## src/rtl/button_debounce_multi.sv

```systemverilog
// N-channel push-button conditioner: 2-FF synchroniser, counter debounce,
// press/release/long-press single-cycle pulses and a wrapping press counter.
// Channels share parameters and the clear input but are otherwise independent.
// The debounced level is registered once more to produce the outputs. A clean
// step therefore appears on pressed and the pulses 2+STABLE_CYCLES edges after
// the edge that first samples it.
module button_debounce_multi #(
  parameter int N_CH          = 2,
  parameter int ACTIVE_LOW    = 1,
  parameter int STABLE_CYCLES = 500000,
  parameter int LONG_CYCLES   = 100000000,
  parameter int CNT_W         = 8
) (
  input  logic                  clk,
  input  logic                  reset,
  input  logic [N_CH-1:0]       button,
  input  logic                  clear_cnt,
  output logic [N_CH-1:0]       pressed,
  output logic [N_CH-1:0]       press_pulse,
  output logic [N_CH-1:0]       release_pulse,
  output logic [N_CH-1:0]       long_pulse,
  output logic [N_CH*CNT_W-1:0] press_count
);

  localparam int ST_W = $clog2(STABLE_CYCLES + 1);
  localparam int LG_W = $clog2(LONG_CYCLES + 1);

  // Last count value before an accepted level change.
  localparam logic [ST_W-1:0] ST_LAST = ST_W'(STABLE_CYCLES - 1);
  // Hold count on which long_pulse is armed, and the saturation value.
  localparam logic [LG_W-1:0] LG_FIRE = LG_W'(LONG_CYCLES - 1);
  localparam logic [LG_W-1:0] LG_MAX  = LG_W'(LONG_CYCLES);

  // XOR mask that turns the raw pin level into 1 = pressed.
  localparam logic [N_CH-1:0] POL = (ACTIVE_LOW != 0) ? {N_CH{1'b1}} : {N_CH{1'b0}};

  // Valid/ready does not apply: every output is a plain registered level or
  // one-cycle pulse, consumed by the sink on the cycle it is high.

  logic [N_CH-1:0]            sync1_q, sync2_q;
  logic [N_CH-1:0]            deb_q, deb_d;
  logic [N_CH-1:0][ST_W-1:0]  stab_q, stab_d;
  logic [N_CH-1:0][LG_W-1:0]  hold_q, hold_d;
  logic [N_CH-1:0][CNT_W-1:0] cnt_q, cnt_d;
  logic [N_CH-1:0]            pressed_q, press_pulse_q, release_pulse_q, long_pulse_q;
  logic [N_CH-1:0]            long_d;

  // Two-stage synchroniser on the polarity-normalised input; resets to released.
  always_ff @(posedge clk or posedge reset) begin
    if (reset) begin
      sync1_q <= '0;
      sync2_q <= '0;
    end else begin
      sync1_q <= button ^ POL;
      sync2_q <= sync1_q;
    end
  end

  // Debounce next state: count consecutive disagreeing cycles, flip on the last one.
  always_comb begin
    deb_d  = deb_q;
    stab_d = stab_q;
    for (int i = 0; i < N_CH; i++) begin
      if (sync2_q[i] == deb_q[i]) begin
        stab_d[i] = '0;
      end else if (stab_q[i] == ST_LAST) begin
        deb_d[i]  = ~deb_q[i];
        stab_d[i] = '0;
      end else begin
        stab_d[i] = stab_q[i] + ST_W'(1);
      end
    end
  end

  // Hold counter next state: counts while pressed, saturates, arms long pulse once.
  always_comb begin
    hold_d = hold_q;
    long_d = '0;
    for (int i = 0; i < N_CH; i++) begin
      if (!pressed_q[i]) begin
        hold_d[i] = '0;
      end else begin
        if (hold_q[i] != LG_MAX) begin
          hold_d[i] = hold_q[i] + LG_W'(1);
        end
        long_d[i] = (hold_q[i] == LG_FIRE);
      end
    end
  end

  // Press counter next state: clear wins over the increment from a press pulse.
  always_comb begin
    cnt_d = cnt_q;
    for (int i = 0; i < N_CH; i++) begin
      if (clear_cnt) begin
        cnt_d[i] = '0;
      end else begin
        cnt_d[i] = cnt_q[i] + CNT_W'(press_pulse_q[i]);
      end
    end
  end

  // Debounce state and counters.
  always_ff @(posedge clk or posedge reset) begin
    if (reset) begin
      deb_q  <= '0;
      stab_q <= '0;
      hold_q <= '0;
      cnt_q  <= '0;
    end else begin
      deb_q  <= deb_d;
      stab_q <= stab_d;
      hold_q <= hold_d;
      cnt_q  <= cnt_d;
    end
  end

  // Output registers: debounced level plus edge pulses against its previous value.
  always_ff @(posedge clk or posedge reset) begin
    if (reset) begin
      pressed_q       <= '0;
      press_pulse_q   <= '0;
      release_pulse_q <= '0;
      long_pulse_q    <= '0;
    end else begin
      pressed_q       <= deb_q;
      press_pulse_q   <= deb_q & ~pressed_q;
      release_pulse_q <= ~deb_q & pressed_q;
      long_pulse_q    <= long_d;
    end
  end

  assign pressed       = pressed_q;
  assign press_pulse   = press_pulse_q;
  assign release_pulse = release_pulse_q;
  assign long_pulse    = long_pulse_q;
  assign press_count   = cnt_q;

endmodule

```

## config.mk

```make
export PLATFORM = ihp-sg13g2
export DESIGN_NAME = button_debounce_multi
export DESIGN_NICKNAME = d
export VERILOG_FILES = /design/src/rtl/button_debounce_multi.sv
export SDC_FILE = /design/constraint.sdc
export NUM_CORES = 1
export LEC_CHECK = 0
export BUFFER_PORTS_ARGS = -buffer_cell sg13g2_buf_2
export CAP_MARGIN = 30
export CORE_MARGIN = 20
export CORE_UTILIZATION = 61
export CTS_BUF_LIST = sg13g2_buf_4
export DETAILED_ROUTE_END_ITERATION = 8
export GPL_TIMING_DRIVEN = 0
export PLACE_DENSITY = 0.9
export SLEW_MARGIN = 40
export SYNTH_ARGS = -nofsm -noshare
export SYNTH_HDL_FRONTEND = slang
export SYNTH_SLANG_ARGS = --single-unit
```

## constraint.sdc

```tcl
create_clock -name clk -period 7.8 [get_ports clk]
set_input_delay 1.17 -clock clk [delete_from_list [all_inputs] [get_ports clk]]
set_output_delay 1.17 -clock clk [all_outputs]
set_load 0.01 [all_outputs]
```

## ihp-sg13g2_excerpts/config.mk

```make
# Some lines of ihp-sg13g2/config.mk
# The design's config.mk overrides what is set with ?=.
export DONT_USE_CELLS += \
sg13g2_lgcp_1 \
sg13g2_sighold \
sg13g2_slgcp_1 \
sg13g2_dfrbp_2
export IO_PLACER_V ?= Metal2
export IO_PLACER_H ?= Metal3
export CORE_MARGIN ?= 17.5
export PLACE_DENSITY ?= 0.65
export MIN_ROUTING_LAYER    ?= Metal2
export MAX_ROUTING_LAYER    ?= Metal5
```

## ihp-sg13g2_excerpts/tech.lef

```lef
# Some lines of ihp-sg13g2/lef/sg13g2_tech.lef
LAYER Metal1
  TYPE ROUTING ;
  DIRECTION HORIZONTAL ;
  PITCH 0.42 ;
  WIDTH 0.16 ;
END Metal1
LAYER Metal2
  TYPE ROUTING ;
  DIRECTION VERTICAL ;
  PITCH 0.48 ;
  WIDTH 0.20 ;
END Metal2
LAYER Metal3
  TYPE ROUTING ;
  DIRECTION HORIZONTAL ;
  PITCH 0.42 ;
  WIDTH 0.20 ;
END Metal3
LAYER Metal4
  TYPE ROUTING ;
  DIRECTION VERTICAL ;
  PITCH 0.48 ;
  WIDTH 0.20 ;
END Metal4
LAYER Metal5
  TYPE ROUTING ;
  DIRECTION HORIZONTAL ;
  PITCH 0.42 ;
  WIDTH 0.20 ;
END Metal5
# Some lines of ihp-sg13g2/lef/sg13g2_stdcell.lef
SITE CoreSite
  CLASS CORE ;
  SIZE 0.48 BY 3.78 ;
END CoreSite
```

## ihp-sg13g2_excerpts/setRC.tcl

```tcl
# Some lines of ihp-sg13g2/setRC.tcl
# kohm/um and pF/um, for estimates until the routed wires are extracted.
set_layer_rc -layer Metal2 -resistance 2.53519E-03 -capacitance 1.69121E-04
set_layer_rc -layer Metal3 -resistance 1.54329E-03 -capacitance 1.82832E-04
set_layer_rc -layer Metal4 -resistance 6.31424E-04 -capacitance 1.66454E-04
set_layer_rc -layer Metal5 -resistance 6.84051E-04 -capacitance 8.57431E-05
set_wire_rc -signal -resistance 2.07259E-03 -capacitance 1.73072E-04
set_wire_rc -clock -resistance 2.48603E-03 -capacitance 1.44812E-04
```

## ihp-sg13g2_excerpts/cells.lib

```liberty
/* Excerpt of the cell library that the flow read, with its values unchanged. It holds, for a
   selection of cell families, the type with the most total area after synthesis (run 1). It also
   covers part of the worst setup path after synthesis (run 1). Some of that path's arcs have their
   delay table, with only the index points near the path's slews and loads. Further tables are
   examples, with their first few index points only. Everything else is left out. */
/* ihp-sg13g2/lib/sg13g2_stdcell_typ_1p20V_25C.lib */
library (sg13g2_stdcell_typ_1p20V_25C) {
  delay_model : table_lookup;
  capacitive_load_unit (1,pf);
  leakage_power_unit : "1pW";
  time_unit : "1ns";
  voltage_unit : "1V";
  nom_temperature : 25;
  nom_voltage : 1.2;
  operating_conditions (sg13g2_stdcell_typ_1p20V_25C) {
    process : 1;
    temperature : 25;
    voltage : 1.2;
  }
  lu_table_template (TIMING_DELAY_7x7ds1) {
    variable_1 : input_net_transition;
    variable_2 : total_output_net_capacitance;
  }
  power_lut_template (passive_POWER_7x1ds1) {
    variable_1 : input_transition_time;
  }
  cell (sg13g2_buf_1) {
    area : 7.2576;
    pin (X) {
      direction : "output";
      function : "A";
      max_capacitance : 0.3;
      timing () {
        related_pin : "A";
        timing_sense : positive_unate;
        timing_type : combinational;
        cell_rise (TIMING_DELAY_7x7ds1) {
          index_1 ("0.0186, 0.0966");
          index_2 ("0.001, 0.0234, 0.039, 0.0648");
          values ( \
            "0.0497009, 0.115315, 0.158891, 0.230819", \
            "0.0829743, 0.149228, 0.192875, 0.26469" \
          );
        }
      }
    }
    pin (A) {
      direction : "input";
      capacitance : 0.00226339;
      rise_capacitance : 0.00229273;
      fall_capacitance : 0.00223405;
    }
  }
  cell (sg13g2_dfrbpq_1) {
    area : 48.9888;
    cell_leakage_power : 510.516;
    pin (Q) {
      direction : "output";
      function : "IQ";
      max_capacitance : 0.3;
    }
    pin (CLK) {
      direction : "input";
      capacitance : 0.00276968;
      rise_capacitance : 0.00296935;
      fall_capacitance : 0.00253673;
      internal_power () {
        rise_power (passive_POWER_7x1ds1) {
          index_1 ("0.0186, 0.0966");
          values ( \
            "0.0110468, 0.0106605" \
          );
        }
      }
    }
    pin (D) {
      direction : "input";
      capacitance : 0.00141962;
      rise_capacitance : 0.00140953;
      fall_capacitance : 0.00142972;
    }
    pin (RESET_B) {
      direction : "input";
      capacitance : 0.00508666;
      rise_capacitance : 0.00509659;
      fall_capacitance : 0.00507838;
    }
    ff (IQ,IQN) {
      clear : "RESET_B'";
      clocked_on : "CLK";
      next_state : "D";
    }
  }
  cell (sg13g2_nand4_1) {
    area : 10.8864;
    cell_leakage_power : 91.5718;
    pin (Y) {
      direction : "output";
      function : "!(A*B*C*D)";
      max_capacitance : 0.3;
    }
    pin (A) {
      direction : "input";
      capacitance : 0.00287103;
      rise_capacitance : 0.00290247;
      fall_capacitance : 0.00283958;
    }
    pin (B) {
      direction : "input";
      capacitance : 0.00301034;
      rise_capacitance : 0.00310698;
      fall_capacitance : 0.00291369;
    }
    pin (C) {
      direction : "input";
      capacitance : 0.00302907;
      rise_capacitance : 0.00313842;
      fall_capacitance : 0.00291972;
    }
    pin (D) {
      direction : "input";
      capacitance : 0.00299934;
      rise_capacitance : 0.00312127;
      fall_capacitance : 0.00287742;
    }
  }
  cell (sg13g2_nor2_1) {
    area : 7.2576;
    cell_leakage_power : 82.9235;
    pin (Y) {
      direction : "output";
      function : "!(A+B)";
      max_capacitance : 0.3;
      timing () {
        related_pin : "A";
        timing_sense : negative_unate;
        timing_type : combinational;
        cell_fall (TIMING_DELAY_7x7ds1) {
          index_1 ("0.0966, 0.174, 0.3294");
          index_2 ("0.001, 0.0234");
          values ( \
            "0.0514367, 0.123247", \
            "0.0665129, 0.158645", \
            "0.0866908, 0.21205" \
          );
        }
      }
    }
    pin (A) {
      direction : "input";
      capacitance : 0.00304068;
      rise_capacitance : 0.00301218;
      fall_capacitance : 0.00306918;
    }
    pin (B) {
      direction : "input";
      capacitance : 0.00291906;
      rise_capacitance : 0.00299277;
      fall_capacitance : 0.00284534;
    }
  }
  cell (sg13g2_xnor2_1) {
    area : 14.5152;
    cell_leakage_power : 194.767;
    pin (Y) {
      direction : "output";
      function : "!(A^B)";
      max_capacitance : 0.3;
    }
    pin (A) {
      direction : "input";
      capacitance : 0.00562179;
      rise_capacitance : 0.00565498;
      fall_capacitance : 0.0055886;
    }
    pin (B) {
      direction : "input";
      capacitance : 0.00508831;
      rise_capacitance : 0.00510961;
      fall_capacitance : 0.00506701;
    }
  }
}
```

The excerpt's cells in the synthesized netlist (run 1)
{"lib_cell": "dfrbpq_1", "count": 122, "area_um2": 5976.6}
{"lib_cell": "xnor2_1", "count": 39, "area_um2": 566.1}
{"lib_cell": "nor2_1", "count": 71, "area_um2": 515.3}
{"lib_cell": "nand4_1", "count": 35, "area_um2": 381.0}
{"lib_cell": "buf_1", "count": 24, "area_um2": 174.2}
{"lib_cell": "other types (25)", "count": 349, "area_um2": 3824.8}
{"lib_cell": "all cells", "count": 640, "area_um2": 11438.0}

Slew, load and delay along the worst setup path after synthesis (run 1)
Ideal clock, no wire load.
{"block": "synth_path_start", "kind": "input -> register", "input_arrival_ns": 1.1700}
{"lib_cell": "buf_1", "arc": "A to X", "edge_in_out": "rise to rise", "input_transition_ns": 0.0000, "fanout": 7, "load_pF": 0.0203, "arc_delay_ns": 0.0982, "t_out_ns": 1.2682}
{"lib_cell": "buf_1", "arc": "A to X", "edge_in_out": "rise to rise", "input_transition_ns": 0.0912, "fanout": 10, "load_pF": 0.0301, "arc_delay_ns": 0.1657, "t_out_ns": 1.4338}
{"lib_cell": "nor2_1", "arc": "A to Y", "edge_in_out": "rise to fall", "input_transition_ns": 0.1310, "fanout": 1, "load_pF": 0.0014, "arc_delay_ns": 0.0597, "t_out_ns": 1.4935}
{"block": "synth_path_end", "t_arrival_ns": 1.4935, "required_time_ns": 7.6762, "path_slack_ns": 6.1827}

==> run metrics, run 1 <==
status finished, violations left; failing checks max-fanout violations; Total Wirelength 18800 um; H-tree lvl count 5; Syn Nets 645; ANT cells 0; Initial DRC Count 353; final setup fails 0; Tot Pwr 1.27 mW; worst-case clock buffer depth 3; Die Y 177 um; Placement Rows 35; Highest Signal Layer Metal5; Overflow after GRT 0; Final Util 0.704; worst slew margin relative to its limit 0.860; post-synth cell types 30; WL/cell 24.7 um; HPWL Detailed 13300 um; ranking of synthesized cells by area dfrbpq_1 52%, xnor2_1 4.9%, nor2_1 4.5%, xor2_1 3.9%, nand4_1 3.3%; syn_area_per_cell 17.9 um^2; GPL Wtd Cong 0.513; CTS clock-pin slew for the worst setup and hold paths 0.03 ns; WHS Endpoint sync2_q[1]; port bufs 27; Reg-to-Reg Start hold_q[27]; hold path cells 0; CTS tree done; post-CTS setup buffer count 0; Layout Nets 760; Setup WS post-layout 5.88 ns; fillers 776; most common cell after layout, fill and taps aside dfrbpq_1; Sinks on Clock Net 122; FMAX 520 MHz; Metal3 WL 7740 um; Final Hold Fails 0; CP startpoint kind input port; Slew Limit Fails 0; Primary FF master, synth dfrbpq_1; core footprint 18000 um^2; Critical Path RT 7.98 ns; setup repair after global routing missed its margin false; Max FO, Critical Path 8; Final period util 0.247; Final ANT Viol Nets 0; reg2reg end hold_q[42]; CTS-repair resized insts 0; vias 5105; vias per inst 6.73; flops & latches, synth 122; reg-to-reg slack, setup 6.11 ns; initial antenna violation count 0; Root Driver buf_4; DRT Metal2 WL 9910 um; PwrDens 99.7 nW/um^2; Boundary Pins 29; area delta synth->final 11.0%; sequential fraction of the synthesis area 0.523; GRT Util Overall 0.0836; hold path start sync1_q[1]; Worst EP arrival 2.10 ns; Metal4 WL 1080 um; CP startpoint reset; top cell type's share of synthesized area 0.523; worst hold path class flip-flop to flip-flop; Synth Cell Area 11400 um^2; DR pass1 iterations 5; first-pass GRT wire length 31400 um; hold buffers post-CTS 0; layout cell share with drive strength beyond 1 0.155; number of cells on the worst reg-to-reg path 10; Setup TNS Final 0 ns; Post-Synthesis Cells 640; Static Leak 408 nW; Yosys top cell by area dfrbpq_1; Clock Skew 0.0109 ns; fin crit period 1.92 ns; DIE AREA 31300 um^2; crit end category asynchronous set/reset pin; max-fanout violation count 1; initial core utilization 0.634; yosys warns 1; Clock Latency Late Sink 0.37 ns; Well Taps 0; max cap viols 0; pin count of the biggest net entering global routing 17; vias in the first global route 4981; Crit Path Class input port to asynchronous set/reset pin; chip width 177 um; Worst-Margin Slew 0.351 ns; # DRC 0; commonest non-fill, non-tap cells in the layout 122 x dfrbpq_1, 71 x nor2_1, 61 x buf_1; Post-Place Worst Slack 5.47 ns; Worst VDD drop 2690 uV; cts bufs inserted 49
## power breakdown
group	internal (mW)	switching (mW)	total, mW
sequential	0.848	0.00177	0.850
clock	0.231	0.167	0.398
combinational	0.00512	0.0133	0.0185
total	1.08	0.182	1.27
## layout make-up
type                    instances  area [um^2]  area share
clock inverters                 6         32.7     0.00257
clock buffers                  49          711      0.0560
multi-input cells             438         4740       0.373
inverters                      31          169      0.0133
flip-flops and latches        122         5980       0.471
plain buffers                  49          555      0.0437
repair buffers                 64          513      0.0404
## synthesized netlist by cell type, drive strengths merged, types with 5 or more instances
cell and n:
nor4 22, inv 31, nand3 32, dfrbpq 122
xnor2 39, and4 15, mux2 12, or3 14
nand4 35, o21ai 22, xor2 31, a221oi 5
nor2b 7, buf 49, nor2 71, nand2 32
and2 18, a21oi 20, nor3 47
## registers in the layout, summed over array words and instances, names as in the netlist
name	cells
hold_q	54
stab_q	38
press_count	16
deb_q	2
long_pulse	2
press_pulse	2
pressed	2
release_pulse	2
sync1_q	2
sync2_q	2
## stage by stage
| step | hold slack, ns | instances | area (um^2) |
|---|---|---|---|
| 6_report | 0.194 | 759 | 12700 |
| 3_3_place_gp | 0.186 | 667 | 11700 |
| 3_5_place_dp | 0.184 | 704 | 12000 |
| 2_1_floorplan | 0.184 | 640 | 11400 |
| 5_1_grt | 0.198 | 759 | 12700 |
| 4_1_cts | 0.194 | 759 | 12700 |
## logic make-up after synthesis
logic type / share of synthesized area
compound gates: 0.0446
xor+xnor: 0.0888
buf+inv: 0.0633
flops: 0.523
mux: 0.0190
simple gates: 0.262
## worst max-delay path: stages
cell	delay, ns
buf_2	0.06
inv_1	0.02
buf_1	0.11
buf_1	0.21
buf_1	0.26
buf_1	0.27
## routing by layer
layer | GRT usage | vias up
Metal5 | 0 | -
Metal4 | 0.00175 | 6
Metal1 | - | 2543
Metal3 | 0.121 | 229
Metal2 | 0.224 | 2327
## worst max path at each step
stage	to	slack, ns
3_5_place_dp	stab_q[3]	5.47
5_1_grt	stab_q[0]	5.82
2_1_floorplan	deb_q[0]	4.33
4_1_cts	stab_q[0]	5.86
3_3_place_gp	hold_q[27]	3.61
6_report	stab_q[0]	5.88
Note: power is estimated with default switching activity, not from simulation.
==> inputs of run 2 (changes only) <==
==> constraint.sdc (replaced) <==
create_clock -name clk -period 1.9 [get_ports clk]
set_input_delay 0.285 -clock clk [delete_from_list [all_inputs] [get_ports clk]]
set_output_delay 0.285 -clock clk [all_outputs]
set_load 0.01 [all_outputs]
==> run metrics, run 2 (synthesis results as in run 1) <==
status finished, violations left; failing checks max-fanout violations; largest stage delay on the critical path 0.30 ns; GRT Util Overall 0.0807; pin count of the biggest net entering global routing 17; Final Hold Fails 0; DIE AREA 31300 um^2; crit end category flip-flop; # DRC 0; CTS clock-pin slew for the worst setup and hold paths 0.04 ns; port bufs 27; Setup TNS Final 0 ns; Critical Path RT 2.14 ns; Total Wirelength 18300 um; worst hold path class input port to flip-flop; non-filler cells, final 760; most frequent CP cell buf_1; fillers 777; Setup WS post-layout 0.220 ns; combinational share of power 0.015; CTS tree done; core footprint 18000 um^2; Initial DRC Count 258; Worst VDD drop 5500 uV; Post-Place Worst Slack 0.282 ns; Tot Pwr 5.21 mW; H-tree lvl count 5; Worst-Margin Slew 0.333 ns; initial core utilization 0.634; final setup fails 0; DR pass1 iterations 4; Crit Path Class flip-flop to flip-flop; layout cell share with drive strength beyond 1 0.157; Placed Cells 703; most common cell after layout, fill and taps aside dfrbpq_1; vias in the first global route 4987; Sw Ratio 0.146; ANT cells 0; max cap viols 0; Max FO, Critical Path 8; Boundary Pins 29; cts bufs inserted 49; vias per inst 6.62; CTS-repair resized insts 0; FMAX 595 MHz; Placement Rows 35; slowest stage cell on the critical path nand4_1; Layout Nets 761; Slew Limit Fails 0; Int Power 4.45 mW; initial antenna violation count 0; worst hold margin 0.159 ns; max reg flops 54; Top reg by flops hold_q; area delta synth->final 11.2%; Static Leak 406 nW; Psw 0.760 mW; Die Y 177 um; worst slew margin relative to its limit 0.867; Well Taps 0; vias 5032; WL/cell 24.0 um; worst-case clock buffer depth 3; GPL Wtd Cong 0.521; Worst EP arrival 1.92 ns; Overflow after GRT 0; Final period util 0.884; Clk pwr share 0.316; setup repair after global routing missed its margin false; commonest non-fill, non-tap cells in the layout 122 x dfrbpq_1, 71 x nor2_1, 60 x buf_1; Final ANT Viol Nets 0; Root Driver buf_4; Clock Latency Late Sink 0.37 ns; first-pass GRT wire length 30300 um; Critical Path, Cell by Cell nand4_1 > or4_1 > buf_4 > buf_1 > buf_8 > buf_1 > or3_1 > a21oi_2; sequential power share 0.669; PwrDens 410 nW/um^2; HPWL Detailed 13200 um; Clock Skew 0.0104 ns; Sinks on Clock Net 122; chip width 177 um; CP startpoint kind flip-flop; max-fanout violation count 1; fin crit period 1.68 ns
==> run 2: path summary, 6_finish.rpt <==
kind	from	end	slack (ns)	cells past startpoint
setup reg to reg	hold_q[35]	hold_q[42]	0.22	8
min in group asynchronous	reset	stab_q[21]	0.31	3
hold reg to reg	sync1_q[0]	sync2_q[0]	0.20	0
hold / removal	clear_cnt	press_count[15]	0.16	2
setup / recovery	hold_q[35]	hold_q[42]	0.22	8
max in group asynchronous	reset	hold_q[37]	0.85	6
==> run 2: power by group through the flow <==
stage,clock [mW],combinational (mW),sequential (mW)
floorplan,0,0.0471,3.53
global placement,0,0.0607,3.53
detailed placement,0,0.0752,3.53
CTS,1.65,0.0756,3.49
global route,1.79,0.0844,3.49
finish,1.65,0.0771,3.49
==> run 2: cell type report <==
class / instances / area (um^2) / share of cell area
flip-flops and latches: 122 / 5980 / 0.470
multi-input cells: 438 / 4740 / 0.372
clock buffers: 49 / 711 / 0.0559
plain buffers: 49 / 555 / 0.0436
repair buffers: 65 / 539 / 0.0424
inverters: 31 / 171 / 0.0134
clock inverters: 6 / 32.7 / 0.00257
==> run 2: critical path: cells and delay by family, from the launching register on <==
kind                   cells  cell delay, ns
and+or+nand+nor            3            0.74
AOI/OAI and AO/OA          1            0.07
buffers and inverters      4            0.52
DFF                        1            0.23
==> run 2: metrics by stage <==
stage          utilization  cell area (um^2)
2_1_floorplan            -             11400
3_3_place_gp         0.648             11700
3_5_place_dp         0.662             11900
4_1_cts              0.704             12700
5_1_grt              0.705             12700
6_report             0.705             12700
==> run 2: timing repair <==
item / 4_1_cts / 5_1_grt
setup buffers: 0 / 0
hold buffers: 0 / 2
hold endpoints to repair: 0 / 2
==> run 2: per-layer routing <==
layer   wire [um]  global-route usage  up-vias
Metal1          -                   -     2553
Metal2       9930               0.216     2328
Metal3       7660               0.118      149
Metal4        662            0.000438        2
Metal5         14                   0        -
==> inputs of run 3 (changes only) <==
--- a/config.mk
+++ b/config.mk
@@ -5,6 +5,7 @@
 export SDC_FILE = /design/constraint.sdc
 export NUM_CORES = 1
 export LEC_CHECK = 0
+export ABC_CLOCK_PERIOD_IN_PS = 2000
 export BUFFER_PORTS_ARGS = -buffer_cell sg13g2_buf_2
 export CAP_MARGIN = 30
 export CORE_MARGIN = 20
==> constraint.sdc (replaced) <==
create_clock -name clk -period 2 [get_ports clk]
set_input_delay 0.3 -clock clk [delete_from_list [all_inputs] [get_ports clk]]
set_output_delay 0.3 -clock clk [all_outputs]
set_load 0.01 [all_outputs]
==> run metrics, run 3 (synthesis results as in run 1) <==
ANT cells 0; Placement Rows 35; Reg-to-Reg Start hold_q[35]; port bufs 27; most frequent CP cell buf_1; status finished, violations left; Die Y 177 um; Root Driver buf_4; pin count of the biggest net entering global routing 17; Tot Pwr 4.95 mW; largest stage delay on the critical path 0.30 ns; most common cell after layout, fill and taps aside dfrbpq_1; CTS tree done; Final Hold Fails 0; WL/cell 24.1 um; commonest non-fill, non-tap cells in the layout 122 x dfrbpq_1, 71 x nor2_1, 60 x buf_1; vias 5050; Worst VDD drop 5220 uV; Clock Latency Late Sink 0.37 ns; Max FO, Critical Path 8; Final Util 0.705; Final ANT Viol Nets 0; Critical Path, Cell by Cell nand4_1 > or4_1 > buf_4 > buf_1 > buf_8 > buf_1 > or3_1 > a21oi_2; crit end category flip-flop; FMAX 596 MHz; H-tree lvl count 5; Overflow after GRT 0; worst-case clock buffer depth 3; Well Taps 0; PwrDens 390 nW/um^2; worst slew margin relative to its limit 0.868; max reg flops 54; # DRC 0; first-pass GRT wire length 30300 um; DIE AREA 31300 um^2; failing checks max-fanout violations; Critical Path RT 2.24 ns; CP bufs+invs 4; max cap viols 0; Setup TNS Final 0 ns; Placed Cells 703; worst hold path class input port to flip-flop; Final Cell Area 12700 um^2; Worst EP arrival 1.92 ns; vias in the first global route 4987; chip width 177 um; GPL Wtd Cong 0.521; area delta synth->final 11.1%; HPWL Detailed 13200 um; layout cell share with drive strength beyond 1 0.157; initial antenna violation count 0; CTS clock-pin slew for the worst setup and hold paths 0.04 ns; Layout Nets 760; non-filler cells, final 759; CTS-repair resized insts 0; GRT Util Overall 0.0807; initial core utilization 0.634; setup repair after global routing missed its margin false; Total Wirelength 18300 um; Worst-Margin Slew 0.332 ns; Initial DRC Count 274; Final period util 0.839; CP startpoint hold_q[35]; Top reg by flops hold_q; core footprint 18000 um^2; fin crit period 1.68 ns; max-fanout violation count 1; Boundary Pins 29; Largest delay share family, worst path simple AND/OR/NAND/NOR gates; Sinks on Clock Net 122; vias per inst 6.65; final setup fails 0; Crit Path Class flip-flop to flip-flop; hold path start button[1]; cts bufs inserted 49; Static Leak 406 nW; CP startpoint kind flip-flop; Slew Limit Fails 0; Placed Area 11900 um^2; slowest stage cell on the critical path nand4_1; DR pass1 iterations 4; Clock Skew 0.0107 ns
[run 3: cell types whose count changed in the layout (fill, tap and decap cells not counted)]
| cell | previous run | this run |
|---|---|---|
| dlygate4sd3_1 | 2 | 1 |
[run 3: report_power, final]
group | internal, mW | switching [mW]
sequential | 3.31 | 0.00704
combinational | 0.0208 | 0.0513
clock | 0.900 | 0.664
total | 4.23 | 0.722
[run 3: path summary, 6_finish.rpt]
check / endpoint / slack [ns] / depth (start not counted)
max: hold_q[42] / 0.32 / 8
min: sync1_q[1] / 0.03 / 2
max reg2reg: hold_q[42] / 0.32 / 8
min reg2reg: sync2_q[0] / 0.20 / 0
max in group asynchronous: press_count[11] / 0.92 / 6
min in group asynchronous: stab_q[21] / 0.33 / 3
[run 3: layout make-up]
type,count,area (um^2)
inverters,31,171
fillers,779,5330
multi-input cells,438,4740
clock buffers,49,711
flip-flops and latches,122,5980
clock inverters,6,32.7
repair buffers,64,523
plain buffers,49,555
[run 3: through the flow]
stage | hold slack [ns] | worst slack [ns]
after CTS | 0.0199 | 0.351
after floorplan | 0.184 | 0.422
final | 0.0318 | 0.323
after detailed placement | 0.185 | 0.382
after global placement | 0.185 | -0.00820
after global routing | 0.00228 | 0.199
[run 3: layer usage]
metal   global-route usage  wire length (um)
Metal5                   0                25
Metal4            0.000438               732
Metal3               0.118              7610
Metal2               0.216              9890
[run 3: timing repair]
item,4_1_cts,5_1_grt
hold buffers,0,1
endpoints found under the hold margin,0,1
setup buffers,0,0
